[src/rtl/mux4_pkg.sv]
// mux4_pkg: shared types for the registered 4:1 mux.
//   sel_t    - 2-bit source select, {sel1,sel2} -> a/b/c/d
//   pack_sel - packs the split select pins into sel_t
package mux4_pkg;

  typedef enum logic [1:0] {
    SEL_A = 2'b00,
    SEL_B = 2'b01,
    SEL_C = 2'b10,
    SEL_D = 2'b11
  } sel_t;

  // sel1 is the MSB. An X/Z pin stays X through the cast so the selector
  // can propagate it to its output.
  function automatic sel_t pack_sel(input logic sel1, input logic sel2);
    return sel_t'({sel1, sel2});
  endfunction

endpackage

[src/rtl/mux4_core.sv]
// mux4_core: purely combinational WIDTH-bit 4:1 selector.
//   a..d - data sources 0..3
//   sel  - source select
//   y    - selected source, bit-for-bit
module mux4_core
  import mux4_pkg::*;
#(
  parameter int WIDTH = 1
) (
  input  logic [WIDTH-1:0] a,
  input  logic [WIDTH-1:0] b,
  input  logic [WIDTH-1:0] c,
  input  logic [WIDTH-1:0] d,
  input  sel_t             sel,
  output logic [WIDTH-1:0] y
);

  always_comb begin
    // All four codes are decoded; the default only fires on an X/Z select
    // in simulation, where the result is meant to be X.
    y = {WIDTH{1'bx}};
    case (sel)
      SEL_A:   y = a;
      SEL_B:   y = b;
      SEL_C:   y = c;
      SEL_D:   y = d;
      default: y = {WIDTH{1'bx}};
    endcase
  end

endmodule

[src/rtl/mux4_reg.sv]
// mux4_reg: registered, parameterized 4:1 mux with valid flag.
//   clk, rst  - rising-edge clock, synchronous active-high reset
//   a..d      - data sources 0..3 (WIDTH bits)
//   sel1/sel2 - select MSB/LSB
//   in_valid  - capture strobe for the registered path
//   y_comb    - combinational mux result (not reset)
//   y         - mux result captured on the last in_valid cycle
//   out_valid - y was captured on the previous cycle
//   sel_q     - select code captured together with y
module mux4_reg
  import mux4_pkg::*;
#(
  parameter int WIDTH = 1
) (
  input  logic             clk,
  input  logic             rst,
  input  logic [WIDTH-1:0] a,
  input  logic [WIDTH-1:0] b,
  input  logic [WIDTH-1:0] c,
  input  logic [WIDTH-1:0] d,
  input  logic             sel1,
  input  logic             sel2,
  input  logic             in_valid,
  output logic [WIDTH-1:0] y_comb,
  output logic [WIDTH-1:0] y,
  output logic             out_valid,
  output logic [1:0]       sel_q
);

  sel_t sel_in;
  assign sel_in = pack_sel(sel1, sel2);

  mux4_core #(.WIDTH(WIDTH)) u_core (
    .a   (a),
    .b   (b),
    .c   (c),
    .d   (d),
    .sel (sel_in),
    .y   (y_comb)
  );

  logic [WIDTH-1:0] y_d, y_q;
  logic [1:0]       sel_d;
  logic             out_valid_d, out_valid_q;

  // Data and select hold when idle; valid is a one-cycle pulse per capture.
  always_comb begin
    y_d         = y_q;
    sel_d       = sel_q;
    out_valid_d = in_valid;
    if (in_valid) begin
      y_d   = y_comb;
      sel_d = sel_in;
    end
  end

  // Reset wins over a same-cycle capture.
  always_ff @(posedge clk) begin
    if (rst) begin
      y_q         <= '0;
      sel_q       <= 2'b00;
      out_valid_q <= 1'b0;
    end else begin
      y_q         <= y_d;
      sel_q       <= sel_d;
      out_valid_q <= out_valid_d;
    end
  end

  assign y         = y_q;
  assign out_valid = out_valid_q;

endmodule

[config.mk]
export PLATFORM = ihp-sg13g2
export DESIGN_NAME = mux4_reg
export DESIGN_NICKNAME = d
export VERILOG_FILES = /design/src/rtl/mux4_pkg.sv /design/src/rtl/mux4_core.sv /design/src/rtl/mux4_reg.sv
export SDC_FILE = /design/constraint.sdc
export NUM_CORES = 1
export LEC_CHECK = 0
export BUFFER_PORTS_ARGS = -buffer_cell sg13g2_buf_1
export CAP_MARGIN = 20
export CELL_PAD_IN_SITES_DETAIL_PLACEMENT = 0
export CELL_PAD_IN_SITES_GLOBAL_PLACEMENT = 1
export CORE_AREA = 20 20 83 86
export CTS_CLUSTER_DIAMETER = 50
export CTS_CLUSTER_SIZE = 8
export DETAILED_ROUTE_END_ITERATION = 6
export DIE_AREA = 0 0 103 106
export GPL_TIMING_DRIVEN = 0
export PLACE_DENSITY = 0.37
export RECOVER_POWER = 50
export SYNTH_ARGS = -nofsm -noshare
export SYNTH_HDL_FRONTEND = slang
export SYNTH_SLANG_ARGS = --single-unit
export TNS_END_PERCENT = 100
[constraint.sdc]
create_clock -name clk -period 1.39 [get_ports clk]
set_input_delay 0.417 -clock clk [delete_from_list [all_inputs] [get_ports clk]]
set_output_delay 0.417 -clock clk [all_outputs]
set_load 0.01 [all_outputs]
==> impl_metrics.ini, run 1 <==
[status]
run_status = complete, no violations

[timing]
grt_setup_unrepaired = false
fin_crit_sh = 0.9395
report.final.setup_viol = 0
least_margin_pin_slew_ns = 0.1329
timing.final.crit_period_ns = 1.306
fanout_violations = 0
totalNegativeSetupSlack_ns = 0
final-hold-violation-count = 0
final.setup_skew_ns = 0
timing.slew.headroom = 0.9470
clock.fmax_ghz = 0.7657
slew_violations = 0
min_setup_slack_post_route_ns = 0.08403

[power]
power.leakage_nw = 203.3
p_per_area_nw_per_um2 = 551.8
report.power.total_mw = 0.2643
ir_drop_mv = 1.968

[synth]
syn_area_um2 = 335.7
ys_warn_count = 1
synth.yosys.seq_area_share = 0.5838
synth_top_cell_area_share = 0.5838
synth_top_cells_by_area = sg13g2_dfrbpq_1 (58%), sg13g2_mux4_1 (11%), sg13g2_a21oi_1 (5.4%)
synthesis.instances = 16
syn_avg_cell_area_um2 = 20.98
netlist-cell-type-count = 9
synth_top_cell_by_area = sg13g2_dfrbpq_1
synth-seq-cells = 4

[setup_path]
r2r_end = y
critical_path_cell_count = 3
timing.critical_path.required_ns = 0.97
cp-endpoint = y_comb
timing.critical_path.from = sel2
cp-start-kind = primary input
max_stage_delay_ns = 0.27
path_cells = buf_1 > mux4_1 > buf_1
category_of_the_critical_setup_timing_path = primary input to primary output
worst-r2r-setup-slack_ns = 0.89
critical_path_capture_point_type = primary output
timing.critical_path.slowest_stage_cell = sg13g2_mux4_1
worst_ep_arrival_time_ns = 0.89
number_of_cells_on_the_worst_reg_to_reg_path = 3
worst_r2r_startpoint = y
critPathMostFrequentCell = sg13g2_buf_1
critical_path.max_fanout = 2
cpLargestDelayFamily = multiplexers
path_buf_inv = 2

[global_route]
grt_util_all_layers = 0.01358
grt_overflow = 0
global_route_wire_length_before_repair_um = 1360
first_global_vias = 211
antenna_found_initial = 0
grt_start_max_net_pins = 8

[cts]
tritoncts_clock_tree = done
cts_buffer_depth = 2
clock_tree.htree_level_count = 1
clk_latency_ns = 0.13
postCtsSetupBuffers = 0
postCtsResizedCells = 0
cts_buffers = 3
buffer_cell_driving_the_clock_tree_root = sg13g2_buf_2
cts.sinks = 4
clk_transition_reported_paths_ns = 0.03
number_of_buffers_inserted_for_hold_repair_after_clock_tree_synthesis = 0

[floorplanning]
n_tap_cell = 0
placeableCoreArea_um2 = 3774
fp.dieArea_um2 = 10920
die-height_um = 106
floorplan.rows = 16
top_level_ports = 14
die-width_um = 103
initial_utilization = 0.08894

[drt]
detailedRoute.firstIterationViolations = 19
drt-pass1-iter-count = 2
ant_nets = 0
remaining_drc_errors = 0
routedWlPerCell_um = 24.57
route.detailed.vias_per_inst = 4.657
vias = 163
routed_wirelength_um = 860

[final_layout]
antennaDiodeCount = 0
final_cell_area_um2 = 479.0
final_layout_size_suffix_gt1_frac = 0.1429
syn_to_final_growth_pct = 42.70
sequential_cell_area_um2 = 196.0
layout.filler_cells = 302
num-nets-final = 46
finalCoreUtilization = 0.1269
multiInputGateArea_um2 = 132.5

[min_path]
hp_class = flop to flop
worstHoldPathCells = 2

[place]
detailed_place.area_um2 = 451.8
place.port_buffers = 13
pre_cts_slack_ns = 0.08931
placer_congestion_estimate = 0.5496

[job]
drv.max_cap_violation_count = 0
[cells by family (layout without fill, tap and decap cells)]
family,Yosys count,after routing,synth area share
and+or+nand+nor,7,7,0.1838
DFF,4,4,0.5838
buffers and inverters,0,16,0
other,1,4,0.02162
AOI/OAI and AO/OA,3,3,0.09730
muxes,1,1,0.1135
[report_power, final]
part / switching (mW) / internal [mW]
logic: 0.0143 / 0.0136
clock network: 0.0297 / 0.0421
registers: 0.00163 / 0.163
total: 0.0456 / 0.219
[synthesized netlist by cell type, drive strengths merged]
cell,instances
dfrbpq,4
a21oi,3
nand2,2
nand2b,2
nor2b,2
mux4,1
nor2,1
tiehi,1
[cells in the final DEF (no fill, tap or decap), drive strengths merged]
master / synthesis / layout
buf: 0 / 16
dfrbpq: 4 / 4
tiehi: 1 / 4
a21oi: 3 / 3
nor2b: 2 / 2
nand2: 2 / 2
nand2b: 2 / 2
mux4: 1 / 1
nor2: 1 / 1
[flip-flops by register name, summed over array words and instances, names as in the netlist]
name,count
y,1
out_valid,1
sel_q,2
[how the worst min path moves through the flow]
stage	from	end	slack, ns
3_3_place_gp	sel_q[1]	sel_q[1]	0.30
2_1_floorplan	sel_q[0]	sel_q[0]	0.30
3_5_place_dp	sel_q[1]	sel_q[1]	0.30
4_1_cts	sel_q[1]	sel_q[1]	0.31
5_1_grt	sel_q[1]	sel_q[1]	0.34
6_report	sel_q[1]	sel_q[1]	0.30
[worst min-delay path: cells and delay by family (launching register included)]
family             cells  cell delay (ns)
AOI/OAI and AO/OA      1             0.05
DFF                    1             0.18
and+or+nand+nor        1             0.04
[layout make-up]
cell class	count	area share
flip-flops and latches	4	0.4091
multi-input cells	11	0.2765
repair buffers	13	0.1970
tie cells	4	0.06061
clock buffers	3	0.05682
[routing by layer]
layer | global-route usage | vias up | routed length, um
Metal3 | 0.03522 | 0 | 648
Metal2 | 0.01563 | 71 | 212
Metal5 | 0 | - | 0
Metal1 | - | 92 | -
Metal4 | 0 | 0 | 0
[through the flow]
stage	hold slack [ns]	cells
floorplan	0.3002	19
finish	0.3036	35
CTS	0.3074	35
detailed placement	0.2976	32
global route	0.3378	35
global placement	0.2979	32
Power figures use the tool's default switching activity.
==> run 2: changes to the inputs <==
PLACE_DENSITY = 0.38   (was 0.37)
clock period = 1.1 ns   (was 1.39 ns; I/O delays follow)
==> run 2 against run 1 <==
  * Hold slack got worse by 0.00085 ns
  * Final area is 2.3% higher
  * Final cell count rose by 2.9%
  * Critical endpoint unchanged
  * Clock power increased by 28%
  * Critical path depth is the same
  * Die area is the same
  * Sequential cell count stayed put
  * Combinational power increased by 34%
  * Non-clock buffer count grew 1
==> impl_metrics.ini, run 2 (same netlist as run 1, synthesis figures left out) <==
[drt]
detailedRoute.firstIterationViolations = 9
metal4_wirelength_um = 0
route.detailed.vias_per_inst = 4.639
remaining_drc_errors = 0
detail_route.wirelength.metal2_um = 237
vias = 167
top_layer_used_by_detailed_routing = Metal3
drt-pass1-iter-count = 2
routedWlPerCell_um = 23.75
ant_nets = 0
metal3RoutedLength_um = 617
routed_wirelength_um = 855

[floorplanning]
initial_utilization = 0.08894
die-height_um = 106
die-width_um = 103
placeableCoreArea_um2 = 3774
n_tap_cell = 0
top_level_ports = 14
fp.dieArea_um2 = 10920
floorplan.rows = 16

[final_layout]
num-nets-final = 47
layout_common_cells = sg13g2_buf_1 (12), sg13g2_buf_2 (5), sg13g2_dfrbpq_1 (4), sg13g2_tiehi (4)
syn_to_final_growth_pct = 45.95
top_register_by_number_of_flip_flops = sel_q
final_layout_size_suffix_gt1_frac = 0.1944
number_of_flip_flops_in_the_largest_register = 2
leading_cell_type_in_the_layout_fill_and_taps_excluded = sg13g2_buf_1
antennaDiodeCount = 0

[setup_path]
worst_ep_arrival_time_ns = 0.72
category_of_the_critical_setup_timing_path = primary input to primary output
critical_path_capture_point_type = primary output
critical_path.max_fanout = 2
worst_r2r_startpoint = y
cp-start-kind = primary input
timing.critical_path.from = sel2
timing.critical_path.required_ns = 0.77
number_of_cells_on_the_worst_reg_to_reg_path = 3

[cts]
cts_buffers = 3
clock_tree.htree_level_count = 1
buffer_cell_driving_the_clock_tree_root = sg13g2_buf_2
clk_latency_ns = 0.14
tritoncts_clock_tree = done
cts.sinks = 4
cts_buffer_depth = 2
clk_transition_reported_paths_ns = 0.03

[timing]
timing.slew.headroom = 0.9488
fanout_violations = 0
min_setup_slack_post_route_ns = 0.05169
grt_setup_unrepaired = false
final-hold-violation-count = 0
fin_hold_ws_ns = 0.3027
least_margin_pin_slew_ns = 0.1283
report.final.setup_viol = 0
final.setup_skew_ns = 0
fin_crit_sh = 0.9530
timing.final.crit_period_ns = 1.048
clock.fmax_ghz = 0.9539
slew_violations = 0

[power]
power.leakage_nw = 203.9
p_per_area_nw_per_um2 = 688.4
report.power.total_mw = 0.3373
ir_drop_mv = 0.9476

[status]
run_status = complete, no violations

[place]
placer_congestion_estimate = 0.5455
half_perimeter_wire_length_after_detailed_placement_um = 729.1
pre_cts_slack_ns = -0.03485
place.port_buffers = 13

[global_route]
grt_start_max_net_pins = 8
global_route_wire_length_before_repair_um = 1389
grt_overflow = 0
antenna_found_initial = 0
grt_util_all_layers = 0.01300
first_global_vias = 209

[min_path]
worstHoldPathCells = 2
hp_class = flop to flop
hold_path.startpoint = sel_q[0]

[job]
drv.max_cap_violation_count = 0
==> run 2: cell types whose count changed in the layout (fill, tap and decap cells not counted) <==
| cell | delta |
|---|---|
| sg13g2_buf_2 | +2 |
| sg13g2_buf_1 | -1 |
==> run 2: timing repair <==
item | 4_1_cts | 5_1_grt
gates cloned | 0 | 0
endpoints found under the hold margin | 0 | 0
setup buffers | 1 | 0
endpoints found under the setup margin | 1 | 1
hold buffers | 0 | 0
gates resized for setup | 1 | 1
==> run 2: worst max-delay path, stage by stage <==
cell and delay, ns:
sg13g2_buf_2 0.07, sg13g2_mux4_1 0.22, sg13g2_buf_2 0.09
==> run 2: through the flow <==
step	util	cells	cell area (um2)	setup TNS (ns)
finish	0.1298	36	489.9	0
global route	0.1298	36	489.9	0
CTS	0.1293	36	488.1	0
detailed placement	0.1197	32	451.8	-0.03485
global placement	0.1197	32	451.8	-0.01237
floorplan	-	19	357.4	0
==> run 2: routing by layer <==
layer | vias up | GRT usage
Metal1 | 94 | -
Metal2 | 73 | 0.01655
Metal3 | 0 | 0.03259
Metal4 | 0 | 0
Metal5 | - | 0
==> run 2: where the power goes <==
group	total [mW]	internal, mW	switching, mW
logic	0.0375	0.0193	0.0182
registers	0.208	0.206	0.00196
clock network	0.0921	0.0532	0.0387
total	0.337	0.278	0.0588
==> run 2: final timing paths <==
check / to / slack (ns)
setup reg to reg: y / 0.60
hold reg to reg: sel_q[0] / 0.30
setup / recovery: y_comb / 0.05
hold / removal: sel_q[0] / 0.30
==> run 2: final cells by class <==
cell class,instances,area (um2)
clock buffers,3,27.22
fillers,293,3284
multi-input cells,11,132.5
flip-flops and latches,4,196.0
tie cells,4,29.03
repair buffers,14,105.2
==> run 3: changes to the inputs <==
clock period = 0.9 ns   (was 1.1 ns; I/O delays follow)
==> run 3 against run 2 <==
  * Sequential share of layout area is 3.3 points lower
  * Via count increased by 3.0%
  * First-iteration DRC count is the same
  * Register-to-register slack got worse by 0.21 ns
  * Highest routed layer unchanged
==> impl_metrics.ini, run 3 (same netlist as run 1, synthesis figures left out) <==
[global_route]
global_route_wire_length_before_repair_um = 1411
grt_overflow = 0
antenna_found_initial = 0
globalRoutemetal4Util = 0
grt_most_used_layer = Metal3
grt_util_all_layers = 0.01320
grtUsagemetal2 = 0.01701
first_global_vias = 203
grt_start_max_net_pins = 8
grt_util_metal3 = 0.03292

[cts]
buffer_cell_driving_the_clock_tree_root = sg13g2_buf_2
tritoncts_clock_tree = done
clk_latency_ns = 0.14
cts_buffer_depth = 2
clk_transition_reported_paths_ns = 0.03
number_of_buffers_inserted_for_hold_repair_after_clock_tree_synthesis = 0
cts_buffers = 3
clock_tree.htree_level_count = 1
cts.sinks = 4

[timing]
least_margin_pin_slew_ns = 0.1289
min_setup_slack_post_route_ns = 0.008120
final.setup_skew_ns = 0
slew_violations = 0
grt_setup_unrepaired = true
final-hold-violation-count = 0
fanout_violations = 0
fin_crit_sh = 0.9910
totalNegativeSetupSlack_ns = 0
report.final.setup_viol = 0
timing.final.crit_period_ns = 0.8919
timing.slew.headroom = 0.9486
fin_hold_ws_ns = 0.3028
clock.fmax_ghz = 1.121

[final_layout]
antennaDiodeCount = 0
final_cell_area_um2 = 533.4
top_register_by_number_of_flip_flops = sel_q
final_layout_size_suffix_gt1_frac = 0.1892
layout_common_cells = sg13g2_buf_1 (13), sg13g2_buf_2 (4), sg13g2_dfrbpq_1 (4), sg13g2_tiehi (4)
syn_to_final_growth_pct = 58.92
final-instance-count-excl-fill = 37
layout.filler_cells = 290
finalCoreUtilization = 0.1413
num-nets-final = 48
number_of_flip_flops_in_the_largest_register = 2
leading_cell_type_in_the_layout_fill_and_taps_excluded = sg13g2_buf_1

[power]
report.power.total_mw = 0.4204
power_frac_comb = 0.128
power_report.internal_total_mw = 0.3476
ir_drop_mv = 1.158
power.leakage_nw = 202.4
sw_frac_of_total = 0.1726
p_per_area_nw_per_um2 = 788.0
netSwitchingPower_mw = 0.07256
seq_power_share = 0.604
clock_power_share = 0.269

[setup_path]
path_cells = buf_16 > mux4_1 > buf_2
worst_ep_arrival_time_ns = 0.62
critical_path.max_fanout = 2
cpLargestDelayFamily = multiplexers
timing.critical_path.slowest_stage_cell = sg13g2_mux4_1
worst-r2r-setup-slack_ns = 0.39
path_buf_inv = 2
max_stage_delay_ns = 0.21
timing.critical_path.required_ns = 0.63
critical_path_capture_point_type = primary output
category_of_the_critical_setup_timing_path = primary input to primary output
cp-start-kind = primary input

[status]
run_status = complete, no violations

[place]
placed_cells_incl_taps = 32
placer_congestion_estimate = 0.5455
pre_cts_slack_ns = -0.1148
half_perimeter_wire_length_after_detailed_placement_um = 729.1
place.port_buffers = 13
detailed_place.area_um2 = 451.8

[drt]
routed_wirelength_um = 878
remaining_drc_errors = 0
detailedRoute.firstIterationViolations = 9
routedWlPerCell_um = 23.73
drt-pass1-iter-count = 2
vias = 172
route.detailed.vias_per_inst = 4.649
ant_nets = 0

[floorplanning]
top_level_ports = 14
die-height_um = 106
initial_utilization = 0.08894
die-width_um = 103
n_tap_cell = 0
fp.dieArea_um2 = 10920
floorplan.rows = 16
placeableCoreArea_um2 = 3774

[job]
drv.max_cap_violation_count = 0

[min_path]
hp_class = flop to flop
run 3: cell count changes in the layout (fill, tap and decap cells not counted), sizes merged:
cell and delta:
buf +1
run 3: final timing paths:
path                            startpoint  endpoint  cells after the start
worst min register to register    sel_q[0]  sel_q[0]                      2
worst max register to register           y         y                      3
worst max-delay path                  sel2    y_comb                      3
worst min-delay path              sel_q[0]  sel_q[0]                      2
run 3: what timing repair did:
item | CTS | global route
gates resized for setup | 4 | 0
cloned | 0 | 0
pin swaps | 0 | 0
setup buffers | 1 | 1
endpoints found under the setup margin | 1 | 1
run 3: routing by layer:
layer	vias to the layer above	share of wire	routed length, um
Metal5	-	0	0
Metal4	0	0	0
Metal3	0	0.72	629
Metal1	97	-	-
Metal2	75	0.28	249
run 3: power by group through the flow:
| stage | Combinational (mW) | Clock, mW | Sequential [mW] |
|---|---|---|---|
| finish | 0.0537 | 0.113 | 0.254 |
| global route | 0.0605 | 0.126 | 0.254 |
| CTS | 0.0538 | 0.116 | 0.254 |
| detailed placement | 0.0438 | 0 | 0.256 |
| global placement | 0.0440 | 0 | 0.256 |
| floorplan | 0.0186 | 0 | 0.258 |
run 3: worst register-to-register path: cells and delay by family, from the launching register on:
kind / cells / stage delay [ns]
AO/OA/AOI/OAI: 1 / 0.04
AND/OR/NAND/NOR: 2 / 0.16
flip-flops: 1 / 0.19
run 3: cell type report:
type,count,area [um2],area share
Multi-Input combinational cell,11,132.5,0.2483
Clock buffer,3,27.22,0.05102
Timing Repair Buffer,15,148.8,0.2789
Tie cell,4,29.03,0.05442
Sequential cell,4,196.0,0.3673
